$ cat config.mk
export PLATFORM = ihp-sg13g2
export DESIGN_NAME = axi_lite_ip_regs
export DESIGN_NICKNAME = d
export VERILOG_FILES = /design/src/rtl/axi_lite_pkg.sv /design/src/rtl/axi_lite_slave_if.sv /design/src/rtl/axi_lite_ip_regs.sv
export SDC_FILE = /design/constraint.sdc
export NUM_CORES = 1
export LEC_CHECK = 0
export BUFFER_PORTS_ARGS = -buffer_cell sg13g2_buf_2
export CAP_MARGIN = 20
export CELL_PAD_IN_SITES_DETAIL_PLACEMENT = 0
export CELL_PAD_IN_SITES_GLOBAL_PLACEMENT = 1
export CORE_MARGIN = 24
export CORE_UTILIZATION = 44
export CTS_CLUSTER_DIAMETER = 150
export DETAILED_ROUTE_END_ITERATION = 8
export PLACE_DENSITY_LB_ADDON = 0.1
export SKIP_CTS_REPAIR_TIMING = 1
export SLEW_MARGIN = 15
export SYNTH_ARGS = -nofsm -noshare
export SYNTH_HDL_FRONTEND = slang
export SYNTH_SLANG_ARGS = --single-unit
export TNS_END_PERCENT = 30
$ cat constraint.sdc
create_clock -name clk -period 1.3 [get_ports clk]
set_clock_uncertainty 0.15 [all_clocks]
set_input_delay 0.26 -clock clk [delete_from_list [all_inputs] [get_ports clk]]
set_output_delay 0.26 -clock clk [all_outputs]
set_load 0.01 [all_outputs]
$ cat src/rtl/axi_lite_pkg.sv
// Shared constants for the AXI4-Lite IP register block: response codes,
// register offsets and CTRL/STATUS bit positions.
package axi_lite_pkg;

  localparam logic [1:0] RespOkay   = 2'b00;
  localparam logic [1:0] RespSlvErr = 2'b10;

  // Register index taken from byte address bits [3:2]
  typedef enum logic [1:0] {
    RegCtrl    = 2'd0,
    RegDataIn  = 2'd1,
    RegStatus  = 2'd2,
    RegDataOut = 2'd3
  } reg_idx_e;

  localparam int unsigned CtrlStartBit      = 0;
  localparam int unsigned CtrlIrqEnBit      = 1;
  localparam int unsigned StatusBusyBit     = 0;
  localparam int unsigned StatusDoneBit     = 1;
  localparam int unsigned StatusStartErrBit = 2;

  function automatic logic [1:0] resp_of(input logic err);
    return err ? RespSlvErr : RespOkay;
  endfunction

endpackage

$ cat src/rtl/axi_lite_slave_if.sv
// AXI4-Lite slave handshake engine: latches AW and W independently, issues a
// single-cycle write strobe once both are held, and returns a registered read.
module axi_lite_slave_if
  import axi_lite_pkg::*;
#(
  parameter int unsigned ADDR_WIDTH = 8,
  parameter int unsigned DATA_WIDTH = 32
) (
  input  logic                    clk,
  input  logic                    rst_n,
  // AXI write address / data / response
  input  logic [ADDR_WIDTH-1:0]   s_axi_awaddr,
  input  logic                    s_axi_awvalid,
  output logic                    s_axi_awready,
  input  logic [DATA_WIDTH-1:0]   s_axi_wdata,
  input  logic [DATA_WIDTH/8-1:0] s_axi_wstrb,
  input  logic                    s_axi_wvalid,
  output logic                    s_axi_wready,
  output logic [1:0]              s_axi_bresp,
  output logic                    s_axi_bvalid,
  input  logic                    s_axi_bready,
  // AXI read address / data
  input  logic [ADDR_WIDTH-1:0]   s_axi_araddr,
  input  logic                    s_axi_arvalid,
  output logic                    s_axi_arready,
  output logic [DATA_WIDTH-1:0]   s_axi_rdata,
  output logic [1:0]              s_axi_rresp,
  output logic                    s_axi_rvalid,
  input  logic                    s_axi_rready,
  // Register-file side
  output logic                    wr_en_o,
  output logic [ADDR_WIDTH-1:0]   wr_addr_o,
  output logic [DATA_WIDTH-1:0]   wr_data_o,
  output logic [DATA_WIDTH/8-1:0] wr_strb_o,
  input  logic                    wr_err_i,
  output logic                    rd_en_o,
  output logic [ADDR_WIDTH-1:0]   rd_addr_o,
  input  logic [DATA_WIDTH-1:0]   rd_data_i,
  input  logic                    rd_err_i
);

  // Readies stay low while in reset and for the first cycle after its release
  logic                    ready_q;
  logic                    aw_full_q, aw_full_d;
  logic [ADDR_WIDTH-1:0]   awaddr_q, awaddr_d;
  logic                    w_full_q, w_full_d;
  logic [DATA_WIDTH-1:0]   wdata_q, wdata_d;
  logic [DATA_WIDTH/8-1:0] wstrb_q, wstrb_d;
  logic                    bvalid_q, bvalid_d;
  logic [1:0]              bresp_q, bresp_d;
  logic                    rvalid_q, rvalid_d;
  logic [DATA_WIDTH-1:0]   rdata_q, rdata_d;
  logic [1:0]              rresp_q, rresp_d;

  logic aw_hs, w_hs, b_hs, ar_hs, r_hs;

  assign s_axi_awready = ready_q & ~aw_full_q & ~bvalid_q;
  assign s_axi_wready  = ready_q & ~w_full_q & ~bvalid_q;
  assign s_axi_arready = ready_q & ~rvalid_q;
  assign s_axi_bvalid  = bvalid_q;
  assign s_axi_bresp   = bresp_q;
  assign s_axi_rvalid  = rvalid_q;
  assign s_axi_rdata   = rdata_q;
  assign s_axi_rresp   = rresp_q;

  assign aw_hs = s_axi_awvalid & s_axi_awready;
  assign w_hs  = s_axi_wvalid & s_axi_wready;
  assign b_hs  = bvalid_q & s_axi_bready;
  assign ar_hs = s_axi_arvalid & s_axi_arready;
  assign r_hs  = rvalid_q & s_axi_rready;

  // bvalid gates the strobe so a held AW/W pair only updates registers once
  assign wr_en_o   = aw_full_q & w_full_q & ~bvalid_q;
  assign wr_addr_o = awaddr_q;
  assign wr_data_o = wdata_q;
  assign wr_strb_o = wstrb_q;

  // Read address goes straight to the register file; the result is captured below
  assign rd_en_o   = ar_hs;
  assign rd_addr_o = s_axi_araddr;

  // Next-state for the write latches, write response and read response
  always_comb begin
    aw_full_d = aw_full_q;
    awaddr_d  = awaddr_q;
    w_full_d  = w_full_q;
    wdata_d   = wdata_q;
    wstrb_d   = wstrb_q;
    bvalid_d  = bvalid_q;
    bresp_d   = bresp_q;
    rvalid_d  = rvalid_q;
    rdata_d   = rdata_q;
    rresp_d   = rresp_q;

    if (aw_hs) begin
      aw_full_d = 1'b1;
      awaddr_d  = s_axi_awaddr;
    end
    if (w_hs) begin
      w_full_d = 1'b1;
      wdata_d  = s_axi_wdata;
      wstrb_d  = s_axi_wstrb;
    end
    if (wr_en_o) begin
      bvalid_d = 1'b1;
      bresp_d  = resp_of(wr_err_i);
    end
    if (b_hs) begin
      bvalid_d  = 1'b0;
      aw_full_d = 1'b0;
      w_full_d  = 1'b0;
    end

    if (ar_hs) begin
      rvalid_d = 1'b1;
      rdata_d  = rd_data_i;
      rresp_d  = resp_of(rd_err_i);
    end else if (r_hs) begin
      rvalid_d = 1'b0;
    end
  end

  // Handshake state; reset aborts any transaction in flight without a response
  always_ff @(posedge clk or negedge rst_n) begin
    if (!rst_n) begin
      ready_q   <= 1'b0;
      aw_full_q <= 1'b0;
      awaddr_q  <= '0;
      w_full_q  <= 1'b0;
      wdata_q   <= '0;
      wstrb_q   <= '0;
      bvalid_q  <= 1'b0;
      bresp_q   <= RespOkay;
      rvalid_q  <= 1'b0;
      rdata_q   <= '0;
      rresp_q   <= RespOkay;
    end else begin
      ready_q   <= 1'b1;
      aw_full_q <= aw_full_d;
      awaddr_q  <= awaddr_d;
      w_full_q  <= w_full_d;
      wdata_q   <= wdata_d;
      wstrb_q   <= wstrb_d;
      bvalid_q  <= bvalid_d;
      bresp_q   <= bresp_d;
      rvalid_q  <= rvalid_d;
      rdata_q   <= rdata_d;
      rresp_q   <= rresp_d;
    end
  end

endmodule

$ cat src/rtl/axi_lite_ip_regs.sv
// AXI4-Lite register file in front of the latency-counted compute IP: turns a
// CTRL.START write into a one-cycle ip_enable, tracks busy/done, captures the
// result and drives a level interrupt on completion.
module axi_lite_ip_regs
  import axi_lite_pkg::*;
#(
  parameter int unsigned ADDR_WIDTH = 8,
  parameter int unsigned DATA_WIDTH = 32
) (
  input  logic                    clk,
  input  logic                    rst_n,
  input  logic [ADDR_WIDTH-1:0]   s_axi_awaddr,
  input  logic                    s_axi_awvalid,
  output logic                    s_axi_awready,
  input  logic [DATA_WIDTH-1:0]   s_axi_wdata,
  input  logic [DATA_WIDTH/8-1:0] s_axi_wstrb,
  input  logic                    s_axi_wvalid,
  output logic                    s_axi_wready,
  output logic [1:0]              s_axi_bresp,
  output logic                    s_axi_bvalid,
  input  logic                    s_axi_bready,
  input  logic [ADDR_WIDTH-1:0]   s_axi_araddr,
  input  logic                    s_axi_arvalid,
  output logic                    s_axi_arready,
  output logic [DATA_WIDTH-1:0]   s_axi_rdata,
  output logic [1:0]              s_axi_rresp,
  output logic                    s_axi_rvalid,
  input  logic                    s_axi_rready,
  output logic                    ip_enable,
  output logic [DATA_WIDTH-1:0]   ip_data_in,
  input  logic                    ip_busy,
  input  logic [DATA_WIDTH-1:0]   ip_data_out,
  output logic                    irq
);

  logic                    wr_en;
  logic [ADDR_WIDTH-1:0]   wr_addr;
  logic [DATA_WIDTH-1:0]   wr_data;
  logic [DATA_WIDTH/8-1:0] wr_strb;
  logic                    wr_err;
  logic                    rd_en;
  logic [ADDR_WIDTH-1:0]   rd_addr;
  logic [DATA_WIDTH-1:0]   rd_data;
  logic                    rd_err;

  axi_lite_slave_if #(
    .ADDR_WIDTH(ADDR_WIDTH),
    .DATA_WIDTH(DATA_WIDTH)
  ) u_slave_if (
    .clk          (clk),
    .rst_n        (rst_n),
    .s_axi_awaddr (s_axi_awaddr),
    .s_axi_awvalid(s_axi_awvalid),
    .s_axi_awready(s_axi_awready),
    .s_axi_wdata  (s_axi_wdata),
    .s_axi_wstrb  (s_axi_wstrb),
    .s_axi_wvalid (s_axi_wvalid),
    .s_axi_wready (s_axi_wready),
    .s_axi_bresp  (s_axi_bresp),
    .s_axi_bvalid (s_axi_bvalid),
    .s_axi_bready (s_axi_bready),
    .s_axi_araddr (s_axi_araddr),
    .s_axi_arvalid(s_axi_arvalid),
    .s_axi_arready(s_axi_arready),
    .s_axi_rdata  (s_axi_rdata),
    .s_axi_rresp  (s_axi_rresp),
    .s_axi_rvalid (s_axi_rvalid),
    .s_axi_rready (s_axi_rready),
    .wr_en_o      (wr_en),
    .wr_addr_o    (wr_addr),
    .wr_data_o    (wr_data),
    .wr_strb_o    (wr_strb),
    .wr_err_i     (wr_err),
    .rd_en_o      (rd_en),
    .rd_addr_o    (rd_addr),
    .rd_data_i    (rd_data),
    .rd_err_i     (rd_err)
  );

  // Only the four word-aligned offsets 0x00..0x0C exist; all upper bits must be zero
  function automatic logic addr_hit(input logic [ADDR_WIDTH-1:0] a);
    return (a[1:0] == 2'b00) && ((a >> 4) == '0);
  endfunction

  logic                  irq_en_q, irq_en_d;
  logic [DATA_WIDTH-1:0] data_in_q, data_in_d;
  logic [DATA_WIDTH-1:0] data_out_q, data_out_d;
  logic                  done_q, done_d;
  logic                  start_err_q, start_err_d;
  logic                  busy_q;
  logic                  launch_q, launch_d;
  logic                  ip_enable_q, ip_enable_d;

  reg_idx_e wr_idx, rd_idx;
  logic     wr_ok, wr_lo;
  logic     ctrl_wr, din_wr, status_wr;
  logic     start_req, done_fall, busy_eff;

  assign wr_idx = reg_idx_e'(wr_addr[3:2]);
  assign rd_idx = reg_idx_e'(rd_addr[3:2]);
  assign wr_err = ~addr_hit(wr_addr);
  assign wr_ok  = wr_en & ~wr_err;
  // CTRL and STATUS only act when their single live byte is strobed
  assign wr_lo  = wr_strb[0];

  assign ctrl_wr   = wr_ok && (wr_idx == RegCtrl) && wr_lo;
  assign din_wr    = wr_ok && (wr_idx == RegDataIn);
  assign status_wr = wr_ok && (wr_idx == RegStatus) && wr_lo;
  assign start_req = ctrl_wr && wr_data[CtrlStartBit];

  // launch_q bridges the cycles between ip_enable and the IP reporting busy
  assign busy_eff  = ip_busy | launch_q;
  assign done_fall = busy_q & ~ip_busy;

  assign ip_enable  = ip_enable_q;
  assign ip_data_in = data_in_q;
  assign irq        = done_q & irq_en_q;

  // Register next-state: bus writes, start launch and completion capture
  always_comb begin
    irq_en_d = irq_en_q;
    if (ctrl_wr) begin
      irq_en_d = wr_data[CtrlIrqEnBit];
    end

    data_in_d = data_in_q;
    for (int unsigned b = 0; b < DATA_WIDTH / 8; b++) begin
      if (din_wr && wr_strb[b]) begin
        data_in_d[8*b +: 8] = wr_data[8*b +: 8];
      end
    end

    ip_enable_d = start_req & ~busy_eff;
    launch_d    = ip_enable_d | (launch_q & ~ip_busy);

    // Hardware set wins over a W1C clear landing in the same cycle
    start_err_d = (start_req & busy_eff) |
                  (start_err_q & ~(status_wr & wr_data[StatusStartErrBit]));
    done_d      = done_fall | (done_q & ~(status_wr & wr_data[StatusDoneBit]));
    data_out_d  = done_fall ? ip_data_out : data_out_q;
  end

  // Read mux; sees the current (pre-edge) register values
  always_comb begin
    rd_data = '0;
    rd_err  = 1'b0;
    if (rd_en) begin
      if (!addr_hit(rd_addr)) begin
        rd_err = 1'b1;
      end else begin
        unique case (rd_idx)
          RegCtrl:    rd_data[CtrlIrqEnBit] = irq_en_q;
          RegDataIn:  rd_data = data_in_q;
          RegStatus: begin
            rd_data[StatusBusyBit]     = busy_eff;
            rd_data[StatusDoneBit]     = done_q;
            rd_data[StatusStartErrBit] = start_err_q;
          end
          RegDataOut: rd_data = data_out_q;
        endcase
      end
    end
  end

  // Register state
  always_ff @(posedge clk or negedge rst_n) begin
    if (!rst_n) begin
      irq_en_q    <= 1'b0;
      data_in_q   <= '0;
      data_out_q  <= '0;
      done_q      <= 1'b0;
      start_err_q <= 1'b0;
      busy_q      <= 1'b0;
      launch_q    <= 1'b0;
      ip_enable_q <= 1'b0;
    end else begin
      irq_en_q    <= irq_en_d;
      data_in_q   <= data_in_d;
      data_out_q  <= data_out_d;
      done_q      <= done_d;
      start_err_q <= start_err_d;
      busy_q      <= ip_busy;
      launch_q    <= launch_d;
      ip_enable_q <= ip_enable_d;
    end
  end

endmodule
==> results of run 1 <==
==> flip-flops by register name, summed over array words and instances (netlist names), 4 cells and up <==
| register | flops |
|---|---|
| data_out_q | 32 |
| ip_data_in | 32 |
| u_slave_if.s_axi_rdata | 32 |
| u_slave_if.wr_addr_o | 8 |
| u_slave_if.wr_data_o | 32 |
| u_slave_if.wr_strb_o | 4 |
==> kinds of logic after synthesis <==
logic type,after synthesis,share of synthesized area
flops,153,0.655
simple gates,99,0.0765
compound gates,72,0.0583
other cells,2,0.00127
mux,112,0.179
buf+inv,38,0.0301
==> cell usage after synthesis (4+ instances only) <==
master and count:
dfrbpq_1 153, mux2_1 111, nand2_1 37, o21ai_1 36, nor2b_1 34, a21oi_1 31
buf_1 18, buf_4 8, inv_1 7, nand4_1 5, buf_2 4, nor2_1 4
==> report_power, final <==
group	internal (mW)	total (mW)	switching (mW)
combinational	1.03	1.61	0.579
sequential	7.69	8.06	0.371
clock	3.66	5.26	1.60
total	12.4	14.9	2.55
==> layout make-up <==
cell class / count / share of cell area
timing repair buffer: 327 / 0.226
multi-input combinational: 283 / 0.220
clock buffer: 49 / 0.0915
clock inverter: 7 / 0.00232
inverter: 7 / 0.00232
sequential: 153 / 0.457
tie: 3 / 0.00133
==> worst register-to-register path, stage delays in order (launching register included) <==
cell and delay (ps):
dfrbpq_2 180, or4_1 250, nor2_2 140, nand4_1 170, buf_8 140, mux2_1 140
==> per-stage QoR <==
step / utilization / cell area [um^2] / TNS (ps)
after floorplan: - / 11500 / 0
after global placement: 0.528 / 13500 / -2270
after detailed placement: 0.528 / 13500 / -3080
after CTS: 0.588 / 15100 / -113
after global routing: 0.642 / 16400 / -1390
final: 0.642 / 16400 / 0
==> metal layers <==
layer / vias up / global-route usage
Metal5: - / 0
Metal2: 2150 / 0.184
Metal1: 2485 / -
Metal3: 24 / 0.123
Metal4: 0 / 0
==> worst max-delay path by stage <==
stage | from | end | slack, ps | cells past startpoint
after floorplan | s_axi_araddr[4] | u_slave_if.s_axi_rdata[14]$_DFFE_PN0P_ | 30 | 6
after global placement | s_axi_araddr[4] | u_slave_if.s_axi_rdata[4]$_DFFE_PN0P_ | -100 | 7
after detailed placement | s_axi_araddr[4] | u_slave_if.s_axi_rdata[7]$_DFFE_PN0P_ | -130 | 7
after CTS | u_slave_if.s_axi_bvalid$_DFFE_PN0P_ | s_axi_wready | -60 | 3
after global routing | u_slave_if.wr_addr_o[6]$_DFFE_PN0P_ | ip_data_in[22]$_DFFE_PN0P_ | -70 | 5
final | u_slave_if.s_axi_bvalid$_DFFE_PN0P_ | s_axi_wready | 20 | 3
==> flow_metrics.py, run 1 <==
metrics = {
    "outcome": {
        "outcome": "finished with violations",
        "violations": "max-fanout violations",
    },
    "global_route": {
        "grt_pass1_vias": 4948,
        "grt.overflow.total": 0,
        "antenna_found_initial": 0,
        "grt_usage": 0.0751,
        "grt_max_degree": 17,
        "grt_pass1_wl_mm": 37.1,
    },
    "place": {
        "dp_hpwl_mm": 19.6,
        "dp_slack_ps": -133,
        "globalplace.congestion": 0.544,
        "portBuffers": 164,
        "dp_cells": 689,
    },
    "synth": {
        "yosysTopAreaCell": "dfrbpq_1",
        "synth_area_leaders": "dfrbpq_1 (65%), mux2_1 (18%), o21ai_1 (2.9%)",
        "syn_avg_cell_area_um2": 24.1,
        "yosys_warnings": 1,
        "syn_inst": 476,
        "ys_seq_area_frac": 0.655,
        "syn_area_mm2": 0.0115,
        "ys_types": 30,
        "ys_ff_latch": 153,
        "ys.flop_type": "dfrbpq_1",
        "synth_top_area_frac": 0.655,
    },
    "final_layout": {
        "multi_input_area_mm2": 0.00361,
        "final_layout_size_suffix_gt1_frac": 0.324,
        "final_common_cell": "buf_2",
        "area_growth_syn_to_layout_pct": 43.5,
        "antennaDiodeCount": 0,
        "nFillCells": 1185,
        "seq_area_mm2": 0.00750,
        "most-common-layout-cells": "buf_2 (184), dfrbpq_1 (149), mux2_1 (111)",
        "final_cells": 829,
        "nets": 916,
    },
    "clock_network": {
        "cts_root_buf": "buf_8",
        "path_clk_slew_ps": 20,
        "clock_sinks": 153,
        "cts_buffer_depth": 3,
        "cts_tree": "done",
        "clock_latency_ps": 370,
        "htreeDepth": 5,
        "cts_buffers": 49,
    },
    "power": {
        "p_leak_nw": 732,
        "finalPower_mw": 14.9,
        "ir_worst_vdd_uv": 18500,
        "powerDensity_mw_per_mm2": 909,
    },
    "critical_path": {
        "crit_type": "flip-flop to output pin",
        "start_kind": "flip-flop",
        "timing.rr.start": "u_slave_if.wr_addr_o[6]$_DFFE_PN0P_",
        "crit_buf_inv": 1,
        "critPathSlowestCell": "dfrbpq_2",
        "cp_slowest_stage_delay_ps": 200,
        "cp_cell_sequence": "nand2b_2 > nor2_2 > buf_2",
        "r2r_slack_ps": 20,
        "cp-end-kind": "output pin",
        "r2r_end": "ip_data_in[12]$_DFFE_PN0P_",
        "critPathMaxFanout": 6,
        "arrival_ps": 870,
        "critical_path_required_ps": 890,
        "crit_family": "simple AND/OR/NAND/NOR gates",
        "reg2reg_depth": 5,
    },
    "die": {
        "die_h_um": 209,
        "ios": 167,
        "rows": 42,
        "die_w_um": 209,
        "die_area_mm2": 0.0438,
        "tapCellCount": 0,
        "coreArea_mm2": 0.0256,
        "start_util": 0.447,
    },
    "routing": {
        "drt-initial-drc-count": 164,
        "wl_metal3_mm": 11.4,
        "vias": 4659,
        "metal2_length_mm": 14.1,
        "wl_metal4_um": 87,
        "totalWireLength_mm": 25.6,
        "viasPerCell": 5.62,
        "drc_errors": 0,
        "highest-signal-layer": "Metal4",
        "drtAntennaViolNets": 0,
        "wl_per_cell_um": 30.9,
        "drt_pre_antenna_iters": 4,
    },
    "timing": {
        "fin_ws_ps": 24.3,
        "worst_hold_slack_ps": 26.5,
        "drv_slew": 0,
        "max_freq_mhz": 784,
        "drv_fanout": 1,
        "hold_violations": 0,
        "min_period_over_period": 0.981,
        "final.min_clock_period_ps": 1280,
        "relSlewSlack": 0.921,
        "rsz0062_at_grt": "yes",
        "worst-slew-pin-transition_ps": 199,
        "finalSetupViolations": 0,
    },
    "hold_path": {
        "hold_depth": 3,
        "worstHoldStart": "s_axi_araddr[2]",
        "holdPathEnd": "u_slave_if.s_axi_rdata[0]$_DFFE_PN0P_",
        "hold_class": "input port to flip-flop",
    },
    "flow_run": {
        "cap_violations": 0,
    },
}
Power figures use the tool's default switching activity.
==> inputs of run 2 (changes only) <==
- RECOVER_POWER: not set -> 100
==> run 2 against run 1 <==
- the flow still finishes with violations (max-fanout violations)
- largest cell class unchanged
- via count is 0.60% higher
- critical path depth grew 2
- non-clock buffer count did not move
- total power is 0.13% lower
- highest routed layer unchanged
- cell count did not move
- sequential share of layout area rose by 0.27 points
==> flow_metrics.py, run 2 (synthesized netlist as in run 1, its figures left out) <==
metrics = {
    "outcome": {
        "violations": "max-fanout violations",
        "outcome": "finished with violations",
    },
    "final_layout": {
        "most-common-layout-cells": "buf_2 (171), dfrbpq_1 (149), mux2_1 (111)",
        "final_common_cell": "buf_2",
        "stdcell_area_mm2": 0.0163,
        "multi_input_area_mm2": 0.00361,
        "seq_area_mm2": 0.00750,
        "final_cells": 829,
        "nFillCells": 1199,
        "nets": 916,
        "final_layout_size_suffix_gt1_frac": 0.300,
        "antennaDiodeCount": 0,
        "area_growth_syn_to_layout_pct": 42.6,
    },
    "place": {
        "globalplace.congestion": 0.544,
        "dp_cells": 689,
        "place_area_mm2": 0.0135,
        "portBuffers": 164,
        "dp_slack_ps": -133,
        "dp_hpwl_mm": 19.6,
    },
    "critical_path": {
        "crit_family": "simple AND/OR/NAND/NOR gates",
        "critPathMaxFanout": 8,
        "cp_slowest_stage_delay_ps": 250,
        "cp.depth": 5,
        "crit_buf_inv": 1,
        "critPathSlowestCell": "or4_1",
        "crit_type": "flip-flop to flip-flop",
        "critical_path_required_ps": 1400,
        "cp_cell_sequence": "or4_1 > nor2_2 > nand4_1 > buf_8 > mux2_1",
        "arrival_ps": 1380,
        "reg2reg_depth": 5,
        "start_kind": "flip-flop",
        "cp-end-kind": "flip-flop",
    },
    "timing": {
        "final.min_clock_period_ps": 1280,
        "drv_fanout": 1,
        "fin_ws_ps": 21.4,
        "rsz0062_at_grt": "yes",
        "finalSetupViolations": 0,
        "drv_slew": 0,
        "worst-slew-pin-transition_ps": 232,
        "hold_violations": 0,
        "relSlewSlack": 0.907,
        "setup_tns_ps": 0,
        "max_freq_mhz": 782,
        "min_period_over_period": 0.984,
    },
    "global_route": {
        "grt_use_metal4": 0,
        "grt_usage": 0.0751,
        "grt_pass1_vias": 4948,
        "use_metal2": 0.184,
        "grt_use_metal3": 0.123,
        "grt_pass1_wl_mm": 37.1,
        "grt_max_degree": 17,
        "antenna_found_initial": 0,
        "top_usage_layer": "Metal2",
        "grt.overflow.total": 0,
    },
    "clock_network": {
        "htreeDepth": 5,
        "cts_buffers": 49,
        "cts_tree": "done",
        "cts_root_buf": "buf_8",
        "clock_latency_ps": 370,
        "path_clk_slew_ps": 30,
        "clock_sinks": 153,
        "cts_buffer_depth": 3,
    },
    "routing": {
        "wl_per_cell_um": 30.8,
        "drt-initial-drc-count": 172,
        "vias": 4687,
        "drt_pre_antenna_iters": 4,
        "totalWireLength_mm": 25.6,
        "drtAntennaViolNets": 0,
        "drc_errors": 0,
        "viasPerCell": 5.65,
    },
    "flow_run": {
        "cap_violations": 0,
    },
    "hold_path": {
        "hold_depth": 3,
        "hold_class": "input port to flip-flop",
    },
    "die": {
        "die_h_um": 209,
        "tapCellCount": 0,
        "start_util": 0.447,
        "ios": 167,
        "die_area_mm2": 0.0438,
        "rows": 42,
        "die_w_um": 209,
        "coreArea_mm2": 0.0256,
    },
    "power": {
        "powerDensity_mw_per_mm2": 913,
        "finalPower_mw": 14.9,
        "ir_worst_vdd_uv": 18400,
        "p_leak_nw": 733,
    },
}
run 2: layer usage:
| metal | vias up | wire length (um) |
|---|---|---|
| Metal2 | 2171 | 14000 |
| Metal3 | 28 | 11400 |
| Metal5 | - | 0 |
| Metal1 | 2488 | - |
| Metal4 | 0 | 110 |
run 2: power by group:
| group | switching (mW) | total (mW) | internal (mW) |
|---|---|---|---|
| logic | 0.578 | 1.60 | 1.02 |
| registers | 0.371 | 8.06 | 7.69 |
| clock network | 1.60 | 5.26 | 3.66 |
run 2: worst paths after layout:
path,slack (ps),from,end
max in group asynchronous,320,rst_n,u_slave_if.wr_data_o[9]$_DFFE_PN0P_
worst max register to register,20,u_slave_if.wr_addr_o[6]$_DFFE_PN0P_,ip_data_in[12]$_DFFE_PN0P_
worst max-delay path,20,u_slave_if.wr_addr_o[6]$_DFFE_PN0P_,ip_data_in[12]$_DFFE_PN0P_
worst min register to register,130,u_slave_if.s_axi_rdata[16]$_DFFE_PN0P_,u_slave_if.s_axi_rdata[16]$_DFFE_PN0P_
min in group asynchronous,240,rst_n,u_slave_if.wr_data_o[30]$_DFFE_PN0P_
worst min-delay path,30,s_axi_araddr[2],u_slave_if.s_axi_rdata[0]$_DFFE_PN0P_
run 2: cell type report:
cell class,count,share of cell area
sequential,153,0.459
clock buffer,49,0.0921
timing repair buffer,327,0.222
multi-input combinational,283,0.221
clock inverter,7,0.00233
inverter,7,0.00233
tie,3,0.00133
run 2: metrics by stage:
step           hold slack [ps]   util
3_5_place_dp               127  0.528
4_1_cts                   -142  0.588
2_1_floorplan              111      -
5_1_grt                   34.2  0.638
3_3_place_gp               124  0.528
6_report                  29.0  0.638
run 2: tightest hold or removal path, cell delays in order:
cell	delay, ps
buf_2	90
a22oi_1	90
o21ai_1	70
==> inputs of run 3 (changes only) <==
- CORE_UTILIZATION: 44 -> 45
- SYNTH_HIERARCHICAL: not set -> 1
==> run 3 against run 2 <==
- sequential cell count is the same
- final area is 1.7% higher
- clock power about the same
- largest power group unchanged
- clock-buffer cell count increased by 1
- hold slack better by 23 ps
- the flow finishes with violations (max-fanout violations, negative setup slack)
==> flow_metrics.py, run 3 <==
metrics = {
    "global_route": {
        "antenna_found_initial": 0,
        "grt_use_metal3": 0.124,
        "use_metal2": 0.176,
        "grt_usage": 0.0736,
        "top_usage_layer": "Metal2",
        "grt_pass1_vias": 4761,
        "grt_use_metal4": 0,
        "grt.overflow.total": 0,
        "grt_pass1_wl_mm": 36.2,
        "grt_max_degree": 17,
    },
    "timing": {
        "fin_ws_ps": -50.5,
        "min_period_over_period": 1.04,
        "drv_slew": 0,
        "worst-slew-pin-transition_ps": 238,
        "drv_fanout": 1,
        "finalSetupViolations": 53,
        "max_freq_mhz": 740,
        "hold_violations": 0,
        "final.min_clock_period_ps": 1350,
        "relSlewSlack": 0.905,
        "rsz0062_at_grt": "yes",
    },
    "critical_path": {
        "crit_type": "flip-flop to flip-flop",
        "arrival_ps": 1450,
        "cp_slowest_stage_delay_ps": 190,
        "cp-end-kind": "flip-flop",
        "start_kind": "flip-flop",
        "critPathSlowestCell": "dfrbpq_1",
        "critPathMaxFanout": 8,
        "timing.rr.start": "u_slave_if/ready_q$_DFF_PN0_",
        "cp_cell_sequence": "nor2b_1 > nand2_1 > inv_1 > nand3_1 > buf_1 > buf_4 > buf_8 > nor2_1 > mux2_1",
        "critical_path_required_ps": 1400,
        "crit_path_start": "u_slave_if/ready_q$_DFF_PN0_",
    },
    "die": {
        "tapCellCount": 0,
        "ios": 167,
        "rows": 42,
        "start_util": 0.464,
        "die_h_um": 212,
        "die_area_mm2": 0.0447,
        "coreArea_mm2": 0.0259,
        "die_w_um": 212,
    },
    "routing": {
        "drt_pre_antenna_iters": 4,
        "totalWireLength_mm": 25.7,
        "drt-initial-drc-count": 151,
        "viasPerCell": 5.60,
        "wl_per_cell_um": 30.8,
        "vias": 4667,
        "drtAntennaViolNets": 0,
        "drc_errors": 0,
    },
    "place": {
        "portBuffers": 164,
        "dp_hpwl_mm": 19.5,
        "place_area_mm2": 0.0139,
        "globalplace.congestion": 0.549,
    },
    "final_layout": {
        "final_layout_size_suffix_gt1_frac": 0.236,
        "final_common_cell": "dfrbpq_1",
        "area_growth_syn_to_layout_pct": 38.1,
        "antennaDiodeCount": 0,
        "stdcell_area_mm2": 0.0166,
        "nets": 919,
        "most-common-layout-cells": "dfrbpq_1 (152), mux2_1 (139), buf_1 (125)",
    },
    "power": {
        "ir_worst_vdd_uv": 9700,
        "finalPower_mw": 15.4,
        "powerDensity_mw_per_mm2": 929,
        "p_leak_nw": 731,
    },
    "synth": {
        "syn_avg_cell_area_um2": 24.9,
        "synth_mux_area_frac": 0.223,
        "synth_most_common_cell": "dfrbpq_1",
        "syn_area_mm2": 0.0120,
        "synth_xor_xnor_area_share": 0,
        "yosys_warnings": 4,
        "synth_compound_area_frac": 0.0314,
        "ys_types": 31,
        "synth_common_cells": "dfrbpq_1 (153), mux2_1 (139), nor2_1 (34), a21oi_1 (33), nor2b_1 (33)",
        "ys.flop_type": "dfrbpq_1",
        "yosys.area_share.simple": 0.0712,
        "synth_area_leaders": "dfrbpq_1 (62%), mux2_1 (21%), a21oi_1 (2.5%)",
        "yosysTopAreaCell": "dfrbpq_1",
        "ys_ff_latch": 153,
        "synth_comb_area_leader": "multiplexers",
        "synth_top_area_frac": 0.623,
        "syn_inst": 483,
        "ys_seq_area_frac": 0.623,
    },
    "outcome": {
        "violations": "max-fanout violations, negative setup slack",
        "outcome": "finished with violations",
    },
    "clock_network": {
        "clock_sinks": 153,
        "cts_root_buf": "buf_8",
        "cts_buffers": 49,
        "clock_latency_ps": 370,
        "htreeDepth": 5,
        "path_clk_slew_ps": 20,
        "cts_tree": "done",
        "cts_buffer_depth": 3,
    },
    "hold_path": {
        "hold_class": "input port to flip-flop",
        "worstHoldStart": "s_axi_araddr[2]",
    },
    "flow_run": {
        "cap_violations": 0,
    },
}
run 3: cell count changes after synthesis, sizes merged, moves of 2 or more:
cell	delta
nand2	-31
o21ai	-30
a21oi	+2
or2	-2
nor2	+29
buf	+6
nand3b	-2
mux2	+34
a22oi	-2
run 3: worst max-delay path, delay by kind of cell, from the launching register on:
kind	cells	cell delay [ps]
simple gates	4	420
flops	1	190
buf+inv	4	360
mux	1	110
run 3: metal layers:
layer | part of all wire | wire length [um]
Metal2 | 0.54 | 14000
Metal4 | 0.0093 | 238
Metal5 | 0 | 0
Metal3 | 0.45 | 11500
run 3: logic make-up after synthesis:
group           Yosys count
simple gates             96
flops                   153
compound gates           41
mux                     146
other cells               2
buf+inv                  45
run 3: final timing paths:
kind / endpoint / slack [ps] / cells past startpoint
min in group asynchronous: u_slave_if/s_axi_rdata[20]$_DFFE_PN0P_ / 200 / 2
max: u_slave_if/s_axi_rdata[27]$_DFFE_PN0P_ / -50 / 9
max reg2reg: u_slave_if/s_axi_rdata[27]$_DFFE_PN0P_ / -50 / 9
min: u_slave_if/s_axi_rdata[0]$_DFFE_PN0P_ / 50 / 4
min reg2reg: ip_enable$_DFF_PN0_ / 130 / 1
max in group asynchronous: u_slave_if/s_axi_rdata[1]$_DFFE_PN0P_ / 130 / 4
run 3: power breakdown:
group	total (mW)	internal [mW]	switching, mW
Combinational	1.82	1.17	0.656
Sequential	8.36	7.89	0.466
Clock	5.26	3.67	1.59
Total	15.4	12.7	2.71
run 3: metrics by stage:
| step | setup TNS (ps) | setup WS (ps) | util | cells | hold WS, ps |
|---|---|---|---|---|---|
| 6_report | -1070 | -50.5 | 0.641 | 833 | 52.0 |
| 5_1_grt | -8980 | -157 | 0.641 | 833 | 58.7 |
| 4_1_cts | -2510 | -88.2 | 0.598 | 740 | -161 |
| 3_5_place_dp | -5520 | -194 | 0.538 | 683 | 124 |
| 3_3_place_gp | -4700 | -145 | 0.538 | 683 | 117 |
| 2_1_floorplan | -571 | -57.1 | - | 484 | 96.7 |
run 3: cell type report:
type | count | area, um^2
clock buffer | 50 | 1510
tie | 3 | 21.8
clock inverter | 7 | 38.1
fill | 1211 | 9290
inverter | 8 | 45.4
multi-input combinational | 283 | 3960
timing repair buffer | 329 | 3550
sequential | 153 | 7500
